[src/rtl/systolic_pkg.sv]
// Shared constants, loader state encoding and operand byte-offset helpers.
// Latency: none (package). Backpressure: n/a.
// Used by the operand loader top and its byte bank.
package systolic_pkg;

    localparam int DATA_W     = 8;
    localparam int N_FILT     = 9;
    localparam int N_IN       = 16;
    localparam int FRAME_LEN  = 25;
    localparam int RUN_CYCLES = 34;

    typedef enum logic [1:0] {
        LOAD = 2'd0,
        RUN  = 2'd1,
        DONE = 2'd2
    } loader_state_t;

    // Flat-bus byte offsets: filter is 3 wide, input matrix is 4 wide.
    function automatic int f_off(input int row, input int col);
        return 3 * row + col;
    endfunction

    function automatic int i_off(input int row, input int col);
        return 4 * row + col;
    endfunction

endpackage

[src/rtl/loader_byte_bank.sv]
// Write-enabled operand register bank; entries 0..N_FILT-1 are filter bytes, the rest input bytes.
// Latency: write visible on the bus one cycle after wr_en. Backpressure: none, always accepts writes.
// Unwritten entries hold their value; synchronous reset clears all entries.
module loader_byte_bank
    import systolic_pkg::*;
#(
    parameter int DATA_W = 8,
    parameter int N_FILT = 9,
    parameter int N_IN   = 16,
    parameter int IDX_W  = 5
) (
    input  logic                     clk_in,
    input  logic                     rst,
    input  logic                     wr_en,
    input  logic [IDX_W-1:0]         wr_idx,
    input  logic [DATA_W-1:0]        wr_dat,
    output logic [N_FILT*DATA_W-1:0] f_flat,
    output logic [N_IN*DATA_W-1:0]   i_flat
);

    localparam int N_ENT = N_FILT + N_IN;

    logic [DATA_W-1:0] mem [N_ENT];

    always_ff @(posedge clk_in) begin
        if (rst) begin
            for (int k = 0; k < N_ENT; k++) mem[k] <= '0;
        end else begin
            for (int k = 0; k < N_ENT; k++) begin
                if (wr_en && (wr_idx == IDX_W'(k))) mem[k] <= wr_dat;
            end
        end
    end

    for (genvar g = 0; g < N_FILT; g++) begin : g_filt
        assign f_flat[g*DATA_W +: DATA_W] = mem[g];
    end

    for (genvar g = 0; g < N_IN; g++) begin : g_in
        assign i_flat[g*DATA_W +: DATA_W] = mem[N_FILT + g];
    end

endmodule

[src/rtl/systolic_operand_loader.sv]
// Byte-serial framed loader for the 3x3 systolic array; holds the array in reset while loading, then runs it.
// Latency: res_valid rises RUN_CYCLES cycles after the final-byte edge. Backpressure: s_ready low outside LOAD.
// Optional SYSTOLIC_LOADER_FILTER_REUSE_EN adds reuse_filt for input-only follow-up frames.
module systolic_operand_loader
    import systolic_pkg::*;
#(
    parameter int DATA_W     = systolic_pkg::DATA_W,
    parameter int N_FILT     = systolic_pkg::N_FILT,
    parameter int N_IN       = systolic_pkg::N_IN,
    parameter int RUN_CYCLES = systolic_pkg::RUN_CYCLES
) (
    input  logic                     clk_in,
    input  logic                     rst,
    input  logic [DATA_W-1:0]        s_data,
    input  logic                     s_valid,
    input  logic                     s_last,
    output logic                     s_ready,
    output logic [N_FILT*DATA_W-1:0] f_flat,
    output logic [N_IN*DATA_W-1:0]   i_flat,
    output logic                     arr_rst,
    output logic                     busy,
    output logic                     res_valid,
    input  logic                     res_ack,
`ifdef SYSTOLIC_LOADER_FILTER_REUSE_EN
    input  logic                     reuse_filt,
`endif
    output logic                     err
);

    localparam int LAST_IDX = N_FILT + N_IN - 1;
    localparam int IDX_W    = $clog2(N_FILT + N_IN);
    localparam int RUN_W    = $clog2(RUN_CYCLES + 1);

    loader_state_t     state_q, state_d;
    logic [IDX_W-1:0]  idx_q, idx_d;
    logic [RUN_W-1:0]  run_cnt_q, run_cnt_d;
    logic              err_q, err_d;
    logic              wr_en;
    logic              xfer;

    assign s_ready   = (state_q == LOAD) && !rst;
    assign arr_rst   = rst || (state_q == LOAD);
    assign busy      = (state_q == RUN);
    assign res_valid = (state_q == DONE);
    assign err       = err_q;
    assign xfer      = s_valid && s_ready;

    always_comb begin
        state_d   = state_q;
        idx_d     = idx_q;
        run_cnt_d = run_cnt_q;
        err_d     = 1'b0;
        wr_en     = 1'b0;
        unique case (state_q)
            LOAD: begin
                if (xfer) begin
                    // s_last must coincide exactly with the final frame position.
                    if (s_last != (idx_q == IDX_W'(LAST_IDX))) begin
                        err_d = 1'b1;
                        idx_d = '0;
                    end else begin
                        wr_en = 1'b1;
                        if (s_last) begin
                            idx_d   = '0;
                            state_d = RUN;
                        end else begin
                            idx_d = idx_q + 1'b1;
                        end
                    end
                end
            end
            RUN: begin
                if (run_cnt_q == RUN_W'(RUN_CYCLES - 1)) begin
                    run_cnt_d = '0;
                    state_d   = DONE;
                end else begin
                    run_cnt_d = run_cnt_q + 1'b1;
                end
            end
            DONE: begin
                if (res_ack) begin
                    state_d = LOAD;
`ifdef SYSTOLIC_LOADER_FILTER_REUSE_EN
                    idx_d = reuse_filt ? IDX_W'(N_FILT) : '0;
`else
                    idx_d = '0;
`endif
                end
            end
            default: state_d = LOAD;
        endcase
    end

    always_ff @(posedge clk_in) begin
        if (rst) begin
            state_q   <= LOAD;
            idx_q     <= '0;
            run_cnt_q <= '0;
            err_q     <= 1'b0;
        end else begin
            state_q   <= state_d;
            idx_q     <= idx_d;
            run_cnt_q <= run_cnt_d;
            err_q     <= err_d;
        end
    end

    loader_byte_bank #(
        .DATA_W (DATA_W),
        .N_FILT (N_FILT),
        .N_IN   (N_IN),
        .IDX_W  (IDX_W)
    ) u_bank (
        .clk_in (clk_in),
        .rst    (rst),
        .wr_en  (wr_en),
        .wr_idx (idx_q),
        .wr_dat (s_data),
        .f_flat (f_flat),
        .i_flat (i_flat)
    );

endmodule

[config.mk]
export PLATFORM = ihp-sg13g2
export DESIGN_NAME = systolic_operand_loader
export DESIGN_NICKNAME = d
export VERILOG_FILES = /design/src/rtl/systolic_pkg.sv /design/src/rtl/loader_byte_bank.sv /design/src/rtl/systolic_operand_loader.sv
export SDC_FILE = /design/constraint.sdc
export NUM_CORES = 1
export LEC_CHECK = 0
export BUFFER_PORTS_ARGS = -buffer_cell sg13g2_buf_4
export CAP_MARGIN = 25
export CORE_AREA = 22 22 199 202
export CTS_CLUSTER_SIZE = 8
export DETAILED_ROUTE_END_ITERATION = 10
export DIE_AREA = 0 0 221 224
export GPL_ROUTABILITY_DRIVEN = 0
export GPL_TIMING_DRIVEN = 0
export PLACE_DENSITY = 0.88
export SETUP_SLACK_MARGIN = 0.02
export SLEW_MARGIN = 20
export SYNTH_ARGS = -nofsm -noshare
export SYNTH_HDL_FRONTEND = slang
export SYNTH_SLANG_ARGS = --single-unit
[constraint.sdc]
create_clock -name clk_in -period 2.87 [get_ports clk_in]
set_clock_uncertainty 0.1 [all_clocks]
set_input_delay 0.287 -clock clk_in [delete_from_list [all_inputs] [get_ports clk_in]]
set_output_delay 0.287 -clock clk_in [all_outputs]
set_load 0.005 [all_outputs]
==> reports/metrics.cfg, run 1 <==
[yosys]
syn_area_per_cell_um2=21.8
netlist_area_um2=17900
yosysWarningCount=2
yosys_register_bits=214
yosysSeqAreaShare=0.585
synth_cell_types=34
postSynthCellCount=824

[placed_design]
io_buffers=208
dp_hpwl_um=33400
dpl-instance-area_um2=22800
pre_cts_ws_ps=1030

[setup_path]
crit_start=rst
endpoint_kind=primary output
rrSetupSlack_ps=1250
critical_path_class=in -> out
crit_fanout=8
cp-start-kind=input port
cp_cell_sequence=buf_8, buf_1, buf_1, buf_1, buf_1, buf_1, nand2b_1, buf_4
ff2ff_path_depth=8
cp-endpoint=arr_rst
cp.required_ps=2480
slowest_stage=buf_1
cpMostUsedCell=buf_1
r2r_end=u_bank.mem[0][126]
critPathMaxStageDelay_ps=220
critical_path_arrival_ps=1480
r2r_start=idx_q[2]

[power_and_ir_drop]
pwr-share-seq=0.613
cellPowerDensity_nw_per_um2=273
irDropWorstVdd_v=0.00500
swShare=0.148
power_frac_comb=0.027
leakage_nw=646
p_sw_uw=982
clockPowerShare=0.360
p_int_mw=5.63

[grt]
grt_usage=0.111
grt_max_degree=9
grt_pass1_wl_um=60500
antenna_found_initial=0
grt_pass1_vias=7396
grt-ovfl-total=0

[cts]
postCtsSetupRepairBufs=0
cts_resized=0
cts-root-buf=buf_8
cts.reportedPaths.clkPinSlew_ps=30
clk_latency_ps=300
ctsHoldBuffers=0
numCtsBuffers=32
cts.sinks=214
h-tree-depth=2
cts_tree=done
clockBufferDepth=3

[floorplan]
die_area_um2=49500
core_um2=31400
io_pins=218
die_h_um=224
tap_cells=0
num_rows=47
initial_core_util=0.571
die_x_um=221

[final_layout]
n_antenna_cell=0
postLayoutCellArea_um2=24200
syn_to_final_growth_pct=35.1
final_cell_mix=214 x dfrbpq_1, 214 x tiehi, 213 x buf_4
drive_gt1_frac=0.221
fin_nets=1339

[detailed_routing]
first_iter_violations=410
drc=0
totalWireLength_um=42100
drtAntennaViolNets=0
drtPass1Iterations=5
num_vias=7010
avgRoutedWirePerCell_um=31.7
viasPerCell=5.29

[sta]
worst_slack_ps=1000
slew_headroom=0.842
fin_crit_ps=1870
tns_ps=0
hold_viol_final=0
fin_crit_sh=0.650
final-setup-viol-count=0
fmax_mhz=536
grt_setup_unrepaired=no
slew_viol_final=0
drv_fanout=0
tightest_slew_ps=395

[hold_path]
hold_class=in -> reg

[run]
maxCapViolCount=0

[run_status]
outcome=completed

stage by stage:
| stage | util | hold WS (ps) | power [mW] | instances |
|---|---|---|---|---|
| after detailed placement | 0.728 | 234 | 4.26 | 1292 |
| after global placement | 0.717 | 226 | 4.24 | 1245 |
| final | 0.772 | 93.7 | 6.62 | 1326 |
| after floorplan | - | 212 | 4.18 | 1037 |
| after global routing | 0.772 | 85.1 | 6.75 | 1326 |
| after CTS | 0.772 | 85.2 | 6.63 | 1326 |
per-layer routing:
metal	wire length, µm	global-route usage
Metal5	7	0
Metal4	1330	0.00467
Metal3	18800	0.175
Metal2	22000	0.275
critical path, delay by kind of cell:
family	cells	cell delay, ps
AND/OR/NAND/NOR	1	140
buffers and inverters	7	1050
worst min path at each step:
stage | from | end | slack (ps) | cells past startpoint
2_1_floorplan | run_cnt_q[5] | run_cnt_q[5] | 210 | 2
3_3_place_gp | run_cnt_q[5] | run_cnt_q[5] | 230 | 2
3_5_place_dp | run_cnt_q[5] | run_cnt_q[5] | 230 | 2
4_1_cts | s_data[7] | u_bank.mem[0][7] | 90 | 2
5_1_grt | s_data[7] | u_bank.mem[0][7] | 90 | 2
6_report | s_data[7] | u_bank.mem[0][7] | 90 | 2
sequential cells by signal (all words and copies together), names as in the netlist:
signal / count
err: 1
idx_q: 5
run_cnt_q: 6
state_q: 2
u_bank.mem: 200
cell type report:
class / instances / area, µm²
Buffer: 83 / 766
Clock inverter: 1 / 7.26
Sequential cell: 214 / 10500
Clock buffer: 33 / 1390
Timing Repair Buffer: 255 / 3360
Inverter: 6 / 32.7
Fill cell: 1235 / 7150
Multi-Input combinational cell: 520 / 6640
Tie cell: 214 / 1550
synth_stat cells, drive strengths merged:
cell type,instances,share of area
buf,83,0.043
nor4,4,0.0043
nor2b,211,0.11
a21o,3,0.0021
nand2b,5,0.0031
nor2,27,0.011
mux2,201,0.20
inv,6,0.0018
and3,2,0.0014
nand3b,3,0.0021
dfrbpq,214,0.58
a21oi,4,0.0020
and4,1,0.00081
or4,1,0.00081
and2,10,0.0051
a22oi,2,0.0012
xor2,4,0.0032
nand4,10,0.0061
xnor2,2,0.0016
nand2,13,0.0053
o21ai,4,0.0020
nand3,6,0.0030
or2,2,0.0011
tiehi,1,0.00040
nor3,5,0.0029
logic make-up after synthesis:
family / after synthesis / synth area share
simple gates: 300 / 0.154
flops: 214 / 0.585
mux: 201 / 0.204
buf+inv: 89 / 0.0445
compound gates: 13 / 0.00738
xor+xnor: 6 / 0.00486
other cells: 1 / 0.000405
power by group through the flow:
stage               logic (mW)  clock network [mW]  registers (mW)
floorplan               0.0969                   0            4.09
global placement         0.153                   0            4.09
global route             0.203                2.49            4.05
CTS                      0.177                2.40            4.05
finish                   0.182                2.38            4.05
detailed placement       0.176                   0            4.09
Power figures use the tool's default switching activity.
==> run 2: changes to the inputs <==
--- a/config.mk
+++ b/config.mk
@@ -5,15 +5,16 @@
 export SDC_FILE = /design/constraint.sdc
 export NUM_CORES = 1
 export LEC_CHECK = 0
+export ABC_AREA = 1
 export BUFFER_PORTS_ARGS = -buffer_cell sg13g2_buf_4
 export CAP_MARGIN = 25
-export CORE_AREA = 22 22 199 202
+export CORE_AREA = 22 22 210 213
 export CTS_CLUSTER_SIZE = 8
 export DETAILED_ROUTE_END_ITERATION = 10
-export DIE_AREA = 0 0 221 224
+export DIE_AREA = 0 0 232 235
 export GPL_ROUTABILITY_DRIVEN = 0
 export GPL_TIMING_DRIVEN = 0
-export PLACE_DENSITY = 0.88
+export PLACE_DENSITY = 0.8
 export SETUP_SLACK_MARGIN = 0.02
 export SLEW_MARGIN = 20
 export SYNTH_ARGS = -nofsm -noshare
==> constraint.sdc (replaced) <==
create_clock -name clk_in -period 1.65 [get_ports clk_in]
set_clock_uncertainty 0.1 [all_clocks]
set_input_delay 0.165 -clock clk_in [delete_from_list [all_inputs] [get_ports clk_in]]
set_output_delay 0.165 -clock clk_in [all_outputs]
set_load 0.005 [all_outputs]
==> reports/metrics.cfg, run 2 <==
[run_status]
outcome=completed

[floorplan]
initial_core_util=0.478  ; -0.0932
die_h_um=235  ; +4.9%
num_rows=50  ; +6.4%
core_um2=35500  ; +13%
tap_cells=0  ; unchanged
die_x_um=232  ; +5.0%
io_pins=218  ; unchanged
die_area_um2=54500  ; +10%

[setup_path]
r2r_start=idx_q[2]
cp-start-kind=register
r2r_end=u_bank.mem[0][175]
endpoint_kind=register
crit_fanout=8  ; unchanged
cp.required_ps=1730  ; -750 ps
ff2ff_path_depth=12  ; +4
critical_path_arrival_ps=1640  ; +160 ps
rrSetupSlack_ps=80  ; -1170 ps
critical_path_class=reg -> reg

[detailed_routing]
drtAntennaViolNets=0  ; unchanged
wl_metal3_um=19800  ; +5.4%
top_layer=Metal5
wl_metal2_um=24000  ; +9.3%
drc=0  ; unchanged
viasPerCell=5.66  ; +7.1%
num_vias=8439  ; +20%
drtPass1Iterations=5  ; unchanged
totalWireLength_um=45500  ; +8.0%
metal4_length_um=1640  ; +23%
avgRoutedWirePerCell_um=30.5  ; -3.9%
first_iter_violations=476  ; +16%

[yosys]
yosys_register_bits=214  ; unchanged
synth_area_leaders=dfrbpq_1 62%, nand3_1 15%, o21ai_1 6.3%
yosysMostFrequentCell=nand3_1
synth_largest_type_area_fraction=0.618  ; +0.0334
synth_common_cells=277 x nand3_1, 214 x dfrbpq_1, 117 x o21ai_1
syn_area_per_cell_um2=18.3  ; -16%
yosysWarningCount=2  ; unchanged
yosysSeqAreaShare=0.618  ; +0.0334
netlist_area_um2=17000  ; -5.4%
synth_cell_types=27  ; -21%
postSynthCellCount=925  ; +12%
synth_flop_cell=dfrbpq_1
synth_top_cell_by_area=dfrbpq_1

[cts]
cts.sinks=214  ; unchanged
clk_latency_ps=300  ; about the same
cts-root-buf=buf_8
clockBufferDepth=3  ; unchanged
numCtsBuffers=32  ; unchanged
cts.reportedPaths.clkPinSlew_ps=30  ; about the same
h-tree-depth=2  ; unchanged
cts_tree=done

[sta]
fin_crit_ps=1570
slew_headroom=0.797  ; -0.0453
hold_viol_final=0  ; unchanged
grt_setup_unrepaired=no
drv_fanout=0  ; unchanged
slew_viol_final=0  ; unchanged
fmax_mhz=639
fin_crit_sh=0.949
tightest_slew_ps=509  ; +114 ps
final-setup-viol-count=0  ; unchanged
tns_ps=0  ; unchanged

[final_layout]
layout_commonest_cell=nand3_1
drive_gt1_frac=0.245  ; +0.0238
fin_nets=1504  ; +12%
largest_reg_flops=200  ; unchanged
registers.top_by_ff_count=u_bank.mem
top_regs=u_bank.mem x200, run_cnt_q x6, idx_q x5
fin_cells=1491  ; +12%
n_antenna_cell=0  ; unchanged
syn_to_final_growth_pct=41.5
final_cell_mix=277 x nand3_1, 243 x buf_4, 214 x dfrbpq_1, 214 x tiehi, 117 x o21ai_1
final_core_util=0.676  ; -0.0958

[power_and_ir_drop]
irDropWorstVdd_v=0.0112  ; +120%
cellPowerDensity_nw_per_um2=487  ; +78%
leakage_nw=899  ; +39%

[grt]
antenna_found_initial=0  ; unchanged
grt-ovfl-total=0  ; unchanged
grt_max_degree=9  ; unchanged
grt_pass1_vias=8478  ; +15%
grt_usage=0.108  ; -0.00325
grt_pass1_wl_um=66100  ; +9.3%

[hold_path]
whs_endpoint=idx_q[1]
hold_class=in -> reg
hold_depth=4  ; +2
hp-start=s_last

[placed_design]
dp_hpwl_um=35600  ; +6.6%
io_buffers=216  ; +3.8%
placed_cells_incl_taps=1420  ; +9.9%

[run]
maxCapViolCount=0  ; unchanged

-- run 2: per-layer routing --
| metal | vias up | global-route usage |
|---|---|---|
| Metal5 | - | 0 |
| Metal4 | 5 | 0.00366 |
| Metal3 | 217 | 0.166 |
| Metal2 | 3936 | 0.275 |
| Metal1 | 4281 | - |
-- run 2: worst max-delay path by stage --
stage	start	endpoint	slack [ps]	cells after the start
after floorplan	idx_q[0]	u_bank.mem[0][165]	460	10
after global placement	idx_q[3]	u_bank.mem[0][93]	160	9
after detailed placement	rst	u_bank.mem[0][175]	-260	12
after CTS	idx_q[0]	u_bank.mem[0][34]	20	12
after global routing	idx_q[2]	u_bank.mem[0][175]	20	12
final	idx_q[2]	u_bank.mem[0][175]	80	12
-- run 2: repair_timing --
action,CTS,global route
endpoints found under the hold margin,33,0
pin swaps,7,14
hold buffers,9,0
resized for setup,23,23
setup buffers,11,17
setup endpoints to repair,133,129
-- run 2: kinds of logic (layout without fill, tap and decap cells) --
kind of cell | count (synthesis) | in the layout | synth area share
flops | 214 | 214 | 0.618
mux | 8 | 8 | 0.00856
xor+xnor | 3 | 3 | 0.00257
simple gates | 456 | 456 | 0.237
other cells | 1 | 214 | 0.000428
compound gates | 125 | 125 | 0.0670
buf+inv | 118 | 471 | 0.0668
-- run 2: power breakdown --
part           internal, mW  switching, mW
combinational         0.139          0.296
sequential             7.07         0.0148
clock                  2.68           1.49
-- run 2: critical path, stage by stage, from the launching register on --
cell	delay [ps]
dfrbpq_1	170
buf_2	110
nor3_1	100
nand3_1	130
nand2_2	80
nand2_2	80
nor2_2	80
buf_8	100
buf_8	90
buf_8	80
buf_4	110
nand3_1	110
nand2_1	80
-- run 2: area by class of cell --
type                    instances  area (µm²)
inverters                      35         196
clock inverters                 1        7.26
clock buffers                  33        1390
tie cells                     214        1550
plain buffers                  83         942
multi-input cells             592        5350
repair buffers                319        4070
flip-flops and latches        214       10500
fillers                      1689       11500
-- run 2: metrics by stage --
step	worst slack [ps]	power, mW	hold slack (ps)	instance area, µm²
after floorplan	461	7.35	172	18500
after global placement	162	7.51	186	21600
after detailed placement	-259	7.54	189	22100
after CTS	20.4	11.7	38.7	23800
after global routing	21.8	11.9	48.4	24000
final	84.2	11.7	62.1	24000
==> run 3: changes to the inputs <==
--- a/config.mk
+++ b/config.mk
@@ -5,16 +5,15 @@
 export SDC_FILE = /design/constraint.sdc
 export NUM_CORES = 1
 export LEC_CHECK = 0
-export ABC_AREA = 1
 export BUFFER_PORTS_ARGS = -buffer_cell sg13g2_buf_4
 export CAP_MARGIN = 25
-export CORE_AREA = 22 22 210 213
+export CORE_AREA = 22 22 213 216
 export CTS_CLUSTER_SIZE = 8
 export DETAILED_ROUTE_END_ITERATION = 10
-export DIE_AREA = 0 0 232 235
+export DIE_AREA = 0 0 235 238
 export GPL_ROUTABILITY_DRIVEN = 0
 export GPL_TIMING_DRIVEN = 0
-export PLACE_DENSITY = 0.8
+export PLACE_DENSITY = 0.81
 export SETUP_SLACK_MARGIN = 0.02
 export SLEW_MARGIN = 20
 export SYNTH_ARGS = -nofsm -noshare
==> reports/metrics.cfg, run 3 (synthesized netlist as in run 1, its figures left out) <==
[run_status]
outcome=completed

[sta]
slew_headroom=0.863  ; +0.0664
hold_viol_final=0  ; unchanged
timing.hold.ws_ps=17.8  ; -44.3 ps
tns_ps=0  ; unchanged
worst_slack_ps=66.5  ; -17.6 ps
grt_setup_unrepaired=no
drv_fanout=0  ; unchanged
fmax_mhz=632  ; -1.1%
final-setup-viol-count=0  ; unchanged
slew_viol_final=0  ; unchanged
tightest_slew_ps=342  ; -167 ps
fin_crit_ps=1580  ; +17.6 ps
fin_crit_sh=0.960  ; +0.0107

[final_layout]
syn_to_final_growth_pct=35.4
top_regs=u_bank.mem x200, run_cnt_q x6, idx_q x5
fin_cells=1329  ; -11%
final_cell_mix=214 x buf_4, 214 x dfrbpq_1, 214 x tiehi
postLayoutCellArea_um2=24300  ; +1.2%
fin_nets=1342  ; -11%
n_antenna_cell=0  ; unchanged
registers.top_by_ff_count=u_bank.mem
largest_reg_flops=200  ; unchanged
fillCellCount=1750  ; +3.6%
drive_gt1_frac=0.223  ; -0.0213

[detailed_routing]
avgRoutedWirePerCell_um=32.0  ; +4.9%
viasPerCell=5.23  ; -7.6%
wl_metal3_um=19400  ; -1.8%
drc=0  ; unchanged
num_vias=6947  ; -18%
first_iter_violations=342  ; -28%
totalWireLength_um=42500  ; -6.5%
drtPass1Iterations=4  ; -1
metal4_length_um=807  ; -51%
wl_metal2_um=22300  ; -7.2%
drtAntennaViolNets=0  ; unchanged

[hold_path]
whs_endpoint=state_q[1]
hold_depth=3  ; -1
hold_class=in -> reg
hp-start=res_ack

[cts]
clk_latency_ps=300  ; about the same
h-tree-depth=2  ; unchanged
cts.sinks=214  ; unchanged
numCtsBuffers=32  ; unchanged
clockBufferDepth=3  ; unchanged
cts.reportedPaths.clkPinSlew_ps=30  ; about the same
cts-root-buf=buf_8
cts_tree=done

[setup_path]
critPathMaxStageDelay_ps=370  ; +200 ps
critical_path_class=in -> reg
crit_fanout=8  ; unchanged
rrSetupSlack_ps=130  ; +50 ps
endpoint_kind=register
critPathTopFamily=buffers and inverters
cp_cell_sequence=dlygate4sd3_1, buf_4, nor2b_1, buf_4, nand4_1, nor2_1, buf_8, mux2_1
slowest_stage=dlygate4sd3_1
cp.required_ps=1730  ; about the same
r2r_start=idx_q[2]
cpMostUsedCell=buf_4
critical_path_arrival_ps=1660  ; +20 ps
worst-path-buf-inv=4  ; -1
cp-start-kind=input port
r2r_end=u_bank.mem[0][124]
ff2ff_path_depth=8  ; -4

[grt]
antenna_found_initial=0  ; unchanged
grt_pass1_vias=7380  ; -13%
grt_pass1_wl_um=61300  ; -7.4%
grt-ovfl-total=0  ; unchanged
grt_usage=0.0989  ; -0.00888
grt_max_degree=9  ; unchanged

[floorplan]
initial_core_util=0.488  ; +0.00991
die_h_um=238  ; +1.3%
num_rows=51  ; +2.0%
tap_cells=0  ; unchanged
io_pins=218  ; unchanged
die_area_um2=55900  ; +2.6%
core_um2=36700  ; +3.6%
die_x_um=235  ; +1.3%

[power_and_ir_drop]
cellPowerDensity_nw_per_um2=475  ; -2.4%
irDropWorstVdd_v=0.0167  ; +49%
leakage_nw=961  ; +6.9%

[placed_design]
dp_hpwl_um=33900  ; -4.9%
placed_cells_incl_taps=1292  ; -9.0%
pre_cts_ws_ps=-35.1  ; +224 ps
dpl-instance-area_um2=22800  ; +3.2%
io_buffers=208  ; -3.7%

[run]
maxCapViolCount=0  ; unchanged

-- run 3: cell types whose count changed in the layout (fill, tap and decap cells not counted), moves of 7 or more --
cell           previous run  this run
nand3_1                 277         6
and2_1                    0        10
buf_4                   243       214
o21ai_1                 117         4
nor2b_1                   3       210
mux2_2                    0         8
buf_2                    47        27
dlygate4sd3_1             9         2
nand2_1                  93        13
nand2_2                  18         0
inv_1                    32         6
mux2_1                    8       193
nor2_1                   35        26
-- run 3: worst max path at each step --
stage / from / endpoint / slack, ps / depth (start not counted)
floorplan: state_q[1] / u_bank.mem[0][135] / 420 / 7
CTS: rst / s_ready / 50 / 8
detailed placement: rst / u_bank.mem[0][122] / -40 / 9
global route: s_valid / u_bank.mem[0][124] / 30 / 9
finish: s_valid / u_bank.mem[0][44] / 70 / 8
global placement: s_valid / u_bank.mem[0][44] / 180 / 7
-- run 3: cell type report --
class	instances	area [µm²]	share of cell area
sequential	214	10500	0.432
multi-input combinational	520	6640	0.274
clock inverter	1	7.26	0.000299
buffer	83	766	0.0315
tie	214	1550	0.0640
clock buffer	33	1390	0.0572
timing repair buffer	258	3410	0.140
inverter	6	32.7	0.00134
-- run 3: repair_timing --
action                                  CTS  global route
pin swaps                                 0             1
gates resized for setup                   1             2
endpoints found under the hold margin     2             0
hold buffers                              2             0
setup buffers                             0             1
endpoints found under the setup margin    7             9
-- run 3: report_power, final --
part | internal, mW | switching (mW)
sequential | 7.04 | 0.00473
clock | 2.68 | 1.50
combinational | 0.0820 | 0.239
total | 9.80 | 1.74
-- run 3: routing by layer --
metal	share of wire	GRT usage
Metal4	0.019	0.000463
Metal3	0.46	0.163
Metal5	0.000071	0
Metal2	0.52	0.240
-- run 3: through the flow --
stage               power (mW)   util
finish                    11.5  0.661
global route              11.8  0.661
CTS                       11.6  0.661
detailed placement        7.42  0.622
global placement          7.38  0.612
floorplan                 7.28      -
-- run 3: tightest hold or removal path, cell delays in order --
cell,delay [ps]
buf_4,70
nand2b_1,70
a21oi_1,70
